File: src/rtl/alu_sched_pkg.sv
// rtl/alu_sched_pkg.sv - shared types and opcode helpers for the ALU scheduler
package alu_sched_pkg;

    typedef enum logic [3:0] {
        OP_ARITH0 = 4'd0,
        OP_ARITH1 = 4'd1,
        OP_ARITH2 = 4'd2,
        OP_ARITH3 = 4'd3,
        OP_AND    = 4'd4,
        OP_OR     = 4'd5,
        OP_XOR    = 4'd6,
        OP_SHL    = 4'd7,
        OP_SHR    = 4'd8
    } alu_op_e;

    // Highest opcode the ALU understands; anything above is rejected.
    localparam logic [3:0] SEL_MAX = OP_SHR;

    typedef enum logic [1:0] {
        IDLE  = 2'd0,
        ISSUE = 2'd1,
        WAIT  = 2'd2,
        RESP  = 2'd3
    } sched_state_e;

    function automatic logic sel_is_legal(input logic [3:0] sel);
        return sel <= SEL_MAX;
    endfunction

endpackage

File: src/rtl/rr_arbiter.sv
// rtl/rr_arbiter.sv - combinational round-robin grant search starting at ptr
module rr_arbiter #(
    parameter int NREQ = 4
) (
    input  logic [NREQ-1:0]         req,
    input  logic [$clog2(NREQ)-1:0] ptr,
    input  logic                    en,
    output logic [NREQ-1:0]         gnt,
    output logic [$clog2(NREQ)-1:0] gnt_idx
);

    localparam int IW = $clog2(NREQ);

    logic found;

    // Two passes with constant indices: first requesters at or above ptr, then the wrapped ones below it.
    always_comb begin
        gnt     = '0;
        gnt_idx = '0;
        found   = 1'b0;
        for (int j = 0; j < NREQ; j++) begin
            if (en && !found && req[j] && (IW'(j) >= ptr)) begin
                gnt[j]  = 1'b1;
                gnt_idx = IW'(j);
                found   = 1'b1;
            end
        end
        for (int j = 0; j < NREQ; j++) begin
            if (en && !found && req[j]) begin
                gnt[j]  = 1'b1;
                gnt_idx = IW'(j);
                found   = 1'b1;
            end
        end
    end

endmodule

File: src/rtl/alu_scheduler.sv
// rtl/alu_scheduler.sv - round-robin sharing of one vectorial ALU among NREQ requesters
module alu_scheduler
    import alu_sched_pkg::*;
#(
    parameter int WIDTH   = 4,
    parameter int N       = 1,
    parameter int NREQ    = 4,
    parameter int ALU_LAT = 1
) (
    input  logic                      clk,
    input  logic                      arst,
    input  logic [NREQ-1:0]           req_valid,
    output logic [NREQ-1:0]           req_ready,
    input  logic [NREQ*WIDTH*N-1:0]   req_a,
    input  logic [NREQ*WIDTH*N-1:0]   req_b,
    input  logic [NREQ*4-1:0]         req_sel,
    output logic                      rsp_valid,
    input  logic                      rsp_ready,
    output logic [$clog2(NREQ)-1:0]   rsp_id,
    output logic [WIDTH*N-1:0]        rsp_z,
    output logic [8*N-1:0]            rsp_os,
    output logic                      rsp_err,
    output logic [WIDTH*N-1:0]        alu_a,
    output logic [WIDTH*N-1:0]        alu_b,
    output logic [3:0]                alu_sel,
    output logic [N-1:0]              alu_enable,
    input  logic [WIDTH*N-1:0]        alu_z,
    input  logic [8*N-1:0]            alu_os,
    output logic                      busy
);

    localparam int DW = WIDTH * N;
    localparam int IW = $clog2(NREQ);
    localparam int CW = $clog2(ALU_LAT + 1);

    sched_state_e state, state_next;

    logic [IW-1:0]   rr_ptr;
    logic [CW-1:0]   cnt;
    logic [DW-1:0]   lat_a, lat_b;
    logic [3:0]      lat_sel;
    logic [NREQ-1:0] gnt;
    logic [IW-1:0]   gnt_idx;
    logic            hs;
    logic            arb_en;

    logic [DW-1:0] a_arr [NREQ];
    logic [DW-1:0] b_arr [NREQ];
    logic [3:0]    s_arr [NREQ];

    for (genvar i = 0; i < NREQ; i++) begin : g_unpack
        assign a_arr[i] = req_a[i*DW +: DW];
        assign b_arr[i] = req_b[i*DW +: DW];
        assign s_arr[i] = req_sel[i*4 +: 4];
    end

    // Grants only in IDLE, and never while reset is held so req_ready reads 0 during reset.
    assign arb_en = (state == IDLE) && arst;
    assign hs     = |gnt;

    rr_arbiter #(.NREQ(NREQ)) u_arb (
        .req     (req_valid),
        .ptr     (rr_ptr),
        .en      (arb_en),
        .gnt     (gnt),
        .gnt_idx (gnt_idx)
    );

    // State register.
    always_ff @(posedge clk or negedge arst) begin
        if (!arst) begin
            state <= IDLE;
        end else begin
            state <= state_next;
        end
    end

    // Next-state and all state-decoded outputs; ALU operands are only driven while the op is in flight.
    always_comb begin
        state_next = state;
        req_ready  = '0;
        rsp_valid  = 1'b0;
        busy       = 1'b1;
        alu_enable = '0;
        alu_a      = '0;
        alu_b      = '0;
        alu_sel    = '0;
        case (state)
            IDLE: begin
                busy      = 1'b0;
                req_ready = gnt;
                if (hs) begin
                    state_next = sel_is_legal(s_arr[gnt_idx]) ? ISSUE : RESP;
                end
            end
            ISSUE: begin
                alu_enable = '1;
                alu_a      = lat_a;
                alu_b      = lat_b;
                alu_sel    = lat_sel;
                state_next = WAIT;
            end
            WAIT: begin
                alu_a   = lat_a;
                alu_b   = lat_b;
                alu_sel = lat_sel;
                if (cnt == '0) begin
                    state_next = RESP;
                end
            end
            RESP: begin
                rsp_valid = 1'b1;
                if (rsp_ready) begin
                    state_next = IDLE;
                end
            end
            default: state_next = IDLE;
        endcase
    end

    // Latch the granted request, advance the pointer, count ALU latency and capture the response.
    always_ff @(posedge clk or negedge arst) begin
        if (!arst) begin
            rr_ptr  <= '0;
            cnt     <= '0;
            lat_a   <= '0;
            lat_b   <= '0;
            lat_sel <= '0;
            rsp_id  <= '0;
            rsp_z   <= '0;
            rsp_os  <= '0;
            rsp_err <= 1'b0;
        end else begin
            case (state)
                IDLE: begin
                    if (hs) begin
                        lat_a   <= a_arr[gnt_idx];
                        lat_b   <= b_arr[gnt_idx];
                        lat_sel <= s_arr[gnt_idx];
                        rsp_id  <= gnt_idx;
                        rr_ptr  <= (gnt_idx == IW'(NREQ - 1)) ? '0 : gnt_idx + 1'b1;
                        if (!sel_is_legal(s_arr[gnt_idx])) begin
                            rsp_err <= 1'b1;
                            rsp_z   <= '0;
                            rsp_os  <= '0;
                        end
                    end
                end
                ISSUE: begin
                    cnt <= CW'(ALU_LAT - 1);
                end
                WAIT: begin
                    if (cnt == '0) begin
                        rsp_z   <= alu_z;
                        rsp_os  <= alu_os;
                        rsp_err <= 1'b0;
                    end else begin
                        cnt <= cnt - 1'b1;
                    end
                end
                default: ;
            endcase
        end
    end

endmodule

File: config.mk
export PLATFORM = ihp-sg13g2
export DESIGN_NAME = alu_scheduler
export DESIGN_NICKNAME = d
export VERILOG_FILES = /design/src/rtl/alu_sched_pkg.sv /design/src/rtl/rr_arbiter.sv /design/src/rtl/alu_scheduler.sv
export SDC_FILE = /design/constraint.sdc
export NUM_CORES = 1
export LEC_CHECK = 0
export BUFFER_PORTS_ARGS = -buffer_cell sg13g2_buf_2
export CORE_MARGIN = 20
export CORE_UTILIZATION = 32
export DETAILED_ROUTE_END_ITERATION = 16
export PLACE_DENSITY = 0.56
export SLEW_MARGIN = 15
export SYNTH_ARGS = -nofsm -noshare
export SYNTH_HDL_FRONTEND = slang
export SYNTH_SLANG_ARGS = --single-unit
File: constraint.sdc
create_clock -name clk -period 1.8 [get_ports clk]
set_input_delay 0.09 -clock clk [delete_from_list [all_inputs] [get_ports clk]]
set_output_delay 0.09 -clock clk [all_outputs]
set_load 0.03 [all_outputs]
==> impl_metrics.py, run 1 <==
metrics = {
    "critical_path": {
        "rrSetupSlack_ns": 0.22,
        "worstReg2RegStart": "state[0]$_DFFE_PN0P_",
        "worst-path-buf-inv": 3,
        "cp-start-kind": "flop",
        "path_common_cell": "buf_2",
        "end_kind": "flop",
        "crit_type": "reg -> reg",
        "cp_max_fo": 8,
        "critPathSlowestCell": "nand4_1",
        "cp.required_ns": 1.90,
        "path_cells": "nor2_2 -> and2_2 -> nand4_1 -> inv_4 -> o21ai_1 -> a221oi_1 -> buf_2 -> buf_2 -> nor3_2",
        "rr_worst_depth": 9,
        "critPathArrivalTime_ns": 1.68,
        "rr_endpoint": "rsp_os[2]$_DFFE_PN0P_",
        "path_delay_family": "simple AND/OR/NAND/NOR gates",
        "slowest_delay_ns": 0.29,
    },
    "power_and_ir_drop": {
        "combPwrFrac_pct": 42.8,
        "seq_power_share_pct": 46.4,
        "swShare_pct": 33.7,
        "p_switching_mw": 1.08,
        "ir_drop_mv": 4.56,
        "power.internal_mw": 2.13,
        "power_density_mw_per_mm2": 679,
        "power_frac_clock_pct": 10.8,
        "leakagePower_nw": 409,
    },
    "route": {
        "routedWlPerCell_um": 26.4,
        "drc": 0,
        "avgViaCountPerCell": 5.74,
        "ant_nets": 0,
        "wl_um": 9760,
        "num_vias": 2118,
        "firstDrtPassIters": 4,
        "drt_iter0_markers": 79,
    },
    "final_layout": {
        "layout.nets": 437,
        "synthToLayoutAreaGrowth_pct": 29.6,
        "fillers": 694,
        "drive_above_1_share_pct": 34.1,
        "final_util_pct": 43.5,
        "final_area_mm2": 0.00473,
        "seq_area_mm2": 0.00152,
        "multi_input_area_mm2": 0.00191,
        "antennaDiodeCount": 0,
    },
    "clocking": {
        "cts_sinks": 31,
        "cts_buffers": 9,
        "cts_max_level": 3,
        "cts.clk_slew.worst_paths_ns": 0.04,
        "postCtsSetupBuffers": 0,
        "insertion_delay_ns": 0.22,
        "cts_tree": "built",
        "clock_path_buffers": 2,
        "cts_resized": 0,
        "cts_root_buf": "buf_4",
        "cts_hold_buffers": 0,
    },
    "timing": {
        "setup_viol": 0,
        "slew_headroom_pct": 87.0,
        "fin_skew_ns": 0.00321,
        "fin_crit_sh_pct": 87.8,
        "worst_pin_slew_ns": 0.326,
        "drv_fanout": 0,
        "period_needed_ns": 1.58,
        "drv_slew": 0,
        "max_clock_freq_mhz": 633,
        "hold_viol": 0,
        "setup_ws_ns": 0.220,
        "setup_tns_ns": 0,
        "rsz0062_at_grt": "no",
    },
    "grt": {
        "grt_overflow": 0,
        "grt_max_degree": 9,
        "grt_pass1_vias": 2329,
        "grt_pass1_wl_um": 14900,
        "grt_usage_pct": 6.26,
        "antenna_found_initial": 0,
    },
    "placement": {
        "dpl-instance-area_mm2": 0.00460,
        "dpl_worst_slack_ns": 0.216,
        "gp_congestion": 0.570,
        "port_buffers": 100,
        "dp.final_hpwl_um": 8190,
    },
    "yosys": {
        "syn-instance-count": 248,
        "synthDominantCellAreaShare_pct": 41.6,
        "netlist_top_cells_area": "dfrbpq_1 (42%), and2_1 (9.4%), a21oi_1 (7.7%)",
        "synth_warnings": 1,
        "synth_common_cells": "and2_1 (38), a21oi_1 (31), dfrbpq_1 (31), o21ai_1 (29), nand2_1 (15)",
        "syn_area_mm2": 0.00365,
        "ys_seq_area_share_pct": 41.6,
        "yosysMostFrequentCell": "and2_1",
        "synth_top_area_cell": "dfrbpq_1",
        "synth.distinct_cells": 29,
        "synthFlopType": "dfrbpq_1",
        "synth_nets": 315,
        "ys_ff_latch": 31,
        "syn_area_per_cell_um2": 14.7,
    },
    "floorplanning": {
        "dieArea_mm2": 0.0216,
        "initial_core_util_pct": 33.6,
        "die_x_um": 147,
        "coreArea_mm2": 0.0109,
        "io_pins": 101,
        "rows": 27,
        "num_tap_cells": 0,
        "die_y_um": 147,
    },
    "run_status": {
        "status": "finished clean",
    },
    "min_path": {
        "hp-start": "alu_os[5]",
        "whs_path_depth": 3,
        "worstHoldEndpoint": "rsp_os[5]$_DFFE_PN0P_",
        "hold_class": "in -> reg",
    },
    "job": {
        "drv_cap": 0,
    },
}
kinds of logic (layout without fill, tap and decap cells):
logic type             Yosys count  count (layout)  synth area share (%)
AOI/OAI and AO/OA               74              74                  19.8
and+or+nand+nor                117             117                  31.8
DFF                             31              31                  41.6
muxes                            1               1                 0.497
buffers and inverters           25             146                  6.26
flip-flops by register name, indices dropped and copies added (netlist names):
name / cells
lat_b: 4
state: 2
rsp_err: 1
rsp_os: 8
rr_ptr: 2
lat_a: 4
rsp_id: 2
lat_sel: 4
rsp_z: 4
worst min-delay path, cell delays in order:
cell     delay [ns]
buf_2          0.06
a21oi_1        0.07
nor3_1         0.04
final cells by class:
class                   count  share of cell area (%)
inverters                   7                   0.958
multi-input cells         192                    40.2
clock buffers               9                    2.76
clock inverters             1                   0.115
flip-flops and latches     31                    32.1
repair buffers            129                    23.8
routing by layer:
| metal | GRT usage (%) | wire length (um) |
|---|---|---|
| Metal4 | 0 | 91 |
| Metal3 | 11.2 | 4900 |
| Metal2 | 14.2 | 4760 |
| Metal5 | 0 | 0 |
worst max path at each step:
stage | slack (ns) | start | cells past startpoint | endpoint
floorplan | 0.36 | state[0]$_DFFE_PN0P_ | 10 | rsp_os[0]$_DFFE_PN0P_
global placement | 0.28 | state[0]$_DFFE_PN0P_ | 9 | lat_b[1]$_DFFE_PN0P_
detailed placement | 0.22 | state[0]$_DFFE_PN0P_ | 9 | rsp_os[2]$_DFFE_PN0P_
CTS | 0.21 | state[0]$_DFFE_PN0P_ | 9 | rsp_os[2]$_DFFE_PN0P_
global route | 0.04 | rr_ptr[1]$_DFFE_PN0P_ | 9 | rsp_os[2]$_DFFE_PN0P_
finish | 0.22 | state[0]$_DFFE_PN0P_ | 9 | rsp_os[2]$_DFFE_PN0P_
cells in the final DEF (no fill, tap or decap), types with 4 or more instances in the layout:
| master | instances |
|---|---|
| buf_1 | 26 |
| or3_1 | 13 |
| and2_1 | 38 |
| a21oi_1 | 31 |
| nor2_1 | 6 |
| buf_2 | 102 |
| nand3_1 | 12 |
| a221oi_1 | 5 |
| dfrbpq_1 | 31 |
| buf_4 | 10 |
| nor3_2 | 10 |
| nor3_1 | 4 |
| inv_1 | 6 |
| o21ai_1 | 29 |
| a21o_1 | 5 |
| nand4_1 | 5 |
| a22oi_1 | 4 |
| nand2_1 | 15 |
| nor2b_1 | 5 |
per-stage QoR:
stage          instances  power, mW  hold WS, ns
6_report             369       3.22       0.0730
5_1_grt              369       3.42       0.0696
4_1_cts              369       3.26       0.0694
3_5_place_dp         359       2.90        0.299
3_3_place_gp         359       2.90        0.306
2_1_floorplan        248       2.41        0.187
power by group through the flow:
stage                     Combinational [mW]  Sequential, mW  Clock [mW]
after CTS                               1.41            1.49       0.357
after detailed placement                1.40            1.50           0
after global routing                    1.51            1.52       0.387
after floorplan                        0.796            1.61           0
final                                   1.38            1.49       0.347
after global placement                  1.40            1.50           0
Note: power is estimated with default switching activity, not from simulation.
==> run 2: changes to the inputs <==
--- a/config.mk
+++ b/config.mk
@@ -6,8 +6,9 @@
 export NUM_CORES = 1
 export LEC_CHECK = 0
 export BUFFER_PORTS_ARGS = -buffer_cell sg13g2_buf_2
-export CORE_MARGIN = 20
+export CORE_MARGIN = 25
 export CORE_UTILIZATION = 32
+export CTS_BUF_LIST = sg13g2_buf_2
 export DETAILED_ROUTE_END_ITERATION = 16
 export PLACE_DENSITY = 0.56
 export SLEW_MARGIN = 15
==> run 2 against run 1 <==
Clock skew increased by 0.0034 ns. Die area grew 14%. Via count shrank 1.9%. Register-to-register slack barely moved. Count of clock-buffer cells in the layout did not move. Worst setup slack lost 0.0036 ns. Final cell count is 0.27% higher. Wire length is 2.9% higher. Sequential share of layout area is 0.24 points higher.
==> impl_metrics.py, run 2 (synthesis results as in run 1) <==
metrics = {
    "final_layout": {
        "final_util_pct": 43.4,
        "antennaDiodeCount": 0,
        "largest_reg_flops": 8,
        "drive_above_1_share_pct": 34.3,
        "synthToLayoutAreaGrowth_pct": 28.7,
        "top_register": "rsp_os",
        "fin_cells": 370,
        "final_cell_mix": "buf_2 (111), and2_1 (38), a21oi_1 (31), dfrbpq_1 (31), o21ai_1 (29)",
        "layout.nets": 438,
        "final_common_cell": "buf_2",
    },
    "clocking": {
        "cts.clk_slew.worst_paths_ns": 0.05,
        "cts_max_level": 3,
        "cts_hold_buffers": 0,
        "cts_sinks": 31,
        "cts_tree": "built",
        "cts_buffers": 9,
        "cts_root_buf": "buf_2",
        "insertion_delay_ns": 0.25,
        "clock_path_buffers": 2,
    },
    "power_and_ir_drop": {
        "swShare_pct": 34.4,
        "p_switching_mw": 1.07,
        "ir_drop_mv": 6.16,
        "power.internal_mw": 2.05,
        "seq_power_share_pct": 47.7,
        "leakagePower_nw": 403,
        "power_frac_clock_pct": 8.0,
        "power_density_mw_per_mm2": 664,
        "combPwrFrac_pct": 44.3,
    },
    "grt": {
        "grt_max_degree": 9,
        "grt_usage_pct": 5.65,
        "grt_overflow": 0,
        "grt_pass1_vias": 2312,
        "grt_pass1_wl_um": 15100,
        "antenna_found_initial": 0,
    },
    "critical_path": {
        "path_common_cell": "buf_1",
        "path_delay_family": "buffers and inverters",
        "slowest_delay_ns": 0.22,
        "crit_path_end": "lat_b[3]$_DFFE_PN0P_",
        "rr_worst_depth": 10,
        "crit_type": "reg -> reg",
        "rr_endpoint": "lat_b[3]$_DFFE_PN0P_",
        "end_kind": "flop",
        "cp.required_ns": 1.94,
        "cp-start-kind": "flop",
        "worst-path-buf-inv": 4,
        "rrSetupSlack_ns": 0.22,
        "critPathArrivalTime_ns": 1.72,
        "cp_max_fo": 8,
        "startpoint": "state[0]$_DFFE_PN0P_",
        "worstReg2RegStart": "state[0]$_DFFE_PN0P_",
        "critPathSlowestCell": "dfrbpq_1",
        "path_cells": "nor2_2 -> and2_2 -> nand4_1 -> inv_2 -> buf_1 -> buf_1 -> buf_1 -> o21ai_1 -> a21oi_1 -> or3_1",
        "path_depth": 10,
    },
    "route": {
        "firstDrtPassIters": 4,
        "drt_iter0_markers": 98,
        "routedWlPerCell_um": 27.1,
        "wl_um": 10000,
        "ant_nets": 0,
        "metal3_length_um": 5240,
        "metal2_length_um": 4780,
        "drc": 0,
        "avgViaCountPerCell": 5.62,
        "routed-wl-metal4_um": 27,
        "num_vias": 2078,
    },
    "timing": {
        "fin_crit_sh_pct": 88.0,
        "drv_fanout": 0,
        "drv_slew": 0,
        "rsz0062_at_grt": "no",
        "fin_skew_ns": 0.00664,
        "worst_pin_slew_ns": 0.319,
        "slew_headroom_pct": 87.3,
        "setup_tns_ns": 0,
        "period_needed_ns": 1.58,
        "max_clock_freq_mhz": 632,
        "setup_viol": 0,
        "hold_viol": 0,
    },
    "placement": {
        "gp_congestion": 0.544,
        "port_buffers": 100,
        "dp.final_hpwl_um": 8600,
        "dp.cells": 359,
    },
    "floorplanning": {
        "io_pins": 101,
        "die_y_um": 157,
        "num_tap_cells": 0,
        "dieArea_mm2": 0.0246,
        "initial_core_util_pct": 33.7,
        "coreArea_mm2": 0.0108,
        "rows": 27,
        "die_x_um": 157,
    },
    "run_status": {
        "status": "finished clean",
    },
    "min_path": {
        "hold_class": "in -> reg",
    },
    "job": {
        "drv_cap": 0,
    },
}
## run 2: cell count changes in the layout (fill, tap and decap cells not counted)
cell | before | now
buf_4 | 10 | 2
buf_2 | 102 | 111
## run 2: what timing repair did
| item | in CTS | in global routing |
|---|---|---|
| resized for setup | 0 | 0 |
| setup buffers | 0 | 1 |
| setup endpoints to repair | 0 | 8 |
## run 2: metal layers
| metal | vias to the layer above | global-route usage (%) | part of all wire (%) |
|---|---|---|---|
| Metal4 | 0 | 0.0188 | 0.27 |
| Metal5 | - | 0 | 0 |
| Metal2 | 925 | 12.6 | 48 |
| Metal3 | 14 | 10.2 | 52 |
| Metal1 | 1139 | - | - |
## run 2: cell type report
class / count / area, um2
multi-input combinational: 192 / 1910
sequential: 31 / 1520
inverter: 7 / 45.4
timing repair buffer: 130 / 1140
clock buffer: 9 / 81.6
clock inverter: 1 / 5.44
fill: 711 / 6130
## run 2: worst min path at each step
stage / from / endpoint / slack, ns / cells past startpoint
finish: rsp_ready / state[0]$_DFFE_PN0P_ / 0.05 / 3
detailed placement: lat_sel[2]$_DFFE_PN0P_ / lat_sel[2]$_DFFE_PN0P_ / 0.30 / 2
CTS: alu_os[5] / rsp_os[5]$_DFFE_PN0P_ / 0.04 / 3
floorplan: arst / lat_a[0]$_DFFE_PN0P_ / 0.19 / 0
global placement: rsp_id[1]$_DFFE_PN0P_ / rsp_id[1]$_DFFE_PN0P_ / 0.30 / 1
global route: alu_z[2] / rsp_z[2]$_DFFE_PN0P_ / 0.02 / 3
## run 2: power by group through the flow
| stage | Combinational [mW] | Sequential [mW] | Clock [mW] |
|---|---|---|---|
| 6_report | 1.38 | 1.49 | 0.250 |
| 5_1_grt | 1.53 | 1.52 | 0.289 |
| 4_1_cts | 1.41 | 1.49 | 0.256 |
| 3_5_place_dp | 1.41 | 1.50 | 0 |
| 3_3_place_gp | 1.41 | 1.50 | 0 |
| 2_1_floorplan | 0.796 | 1.61 | 0 |
## run 2: worst reg2reg max path: stages (launching register included)
cell and delay (ns):
dfrbpq_1 0.22, nor2_2 0.09, and2_2 0.14, nand4_1 0.15
inv_2 0.11, buf_1 0.16, buf_1 0.13, buf_1 0.19
o21ai_1 0.09, a21oi_1 0.10, or3_1 0.10
## run 2: metrics by stage
step	hold slack (ns)	total power [mW]	worst slack, ns	area [um2]
6_report	0.0525	3.12	0.217	4700
5_1_grt	0.0174	3.34	0.00348	4700
4_1_cts	0.0441	3.16	0.149	4680
3_5_place_dp	0.302	2.91	0.156	4600
3_3_place_gp	0.300	2.91	0.238	4600
2_1_floorplan	0.187	2.41	0.361	3650
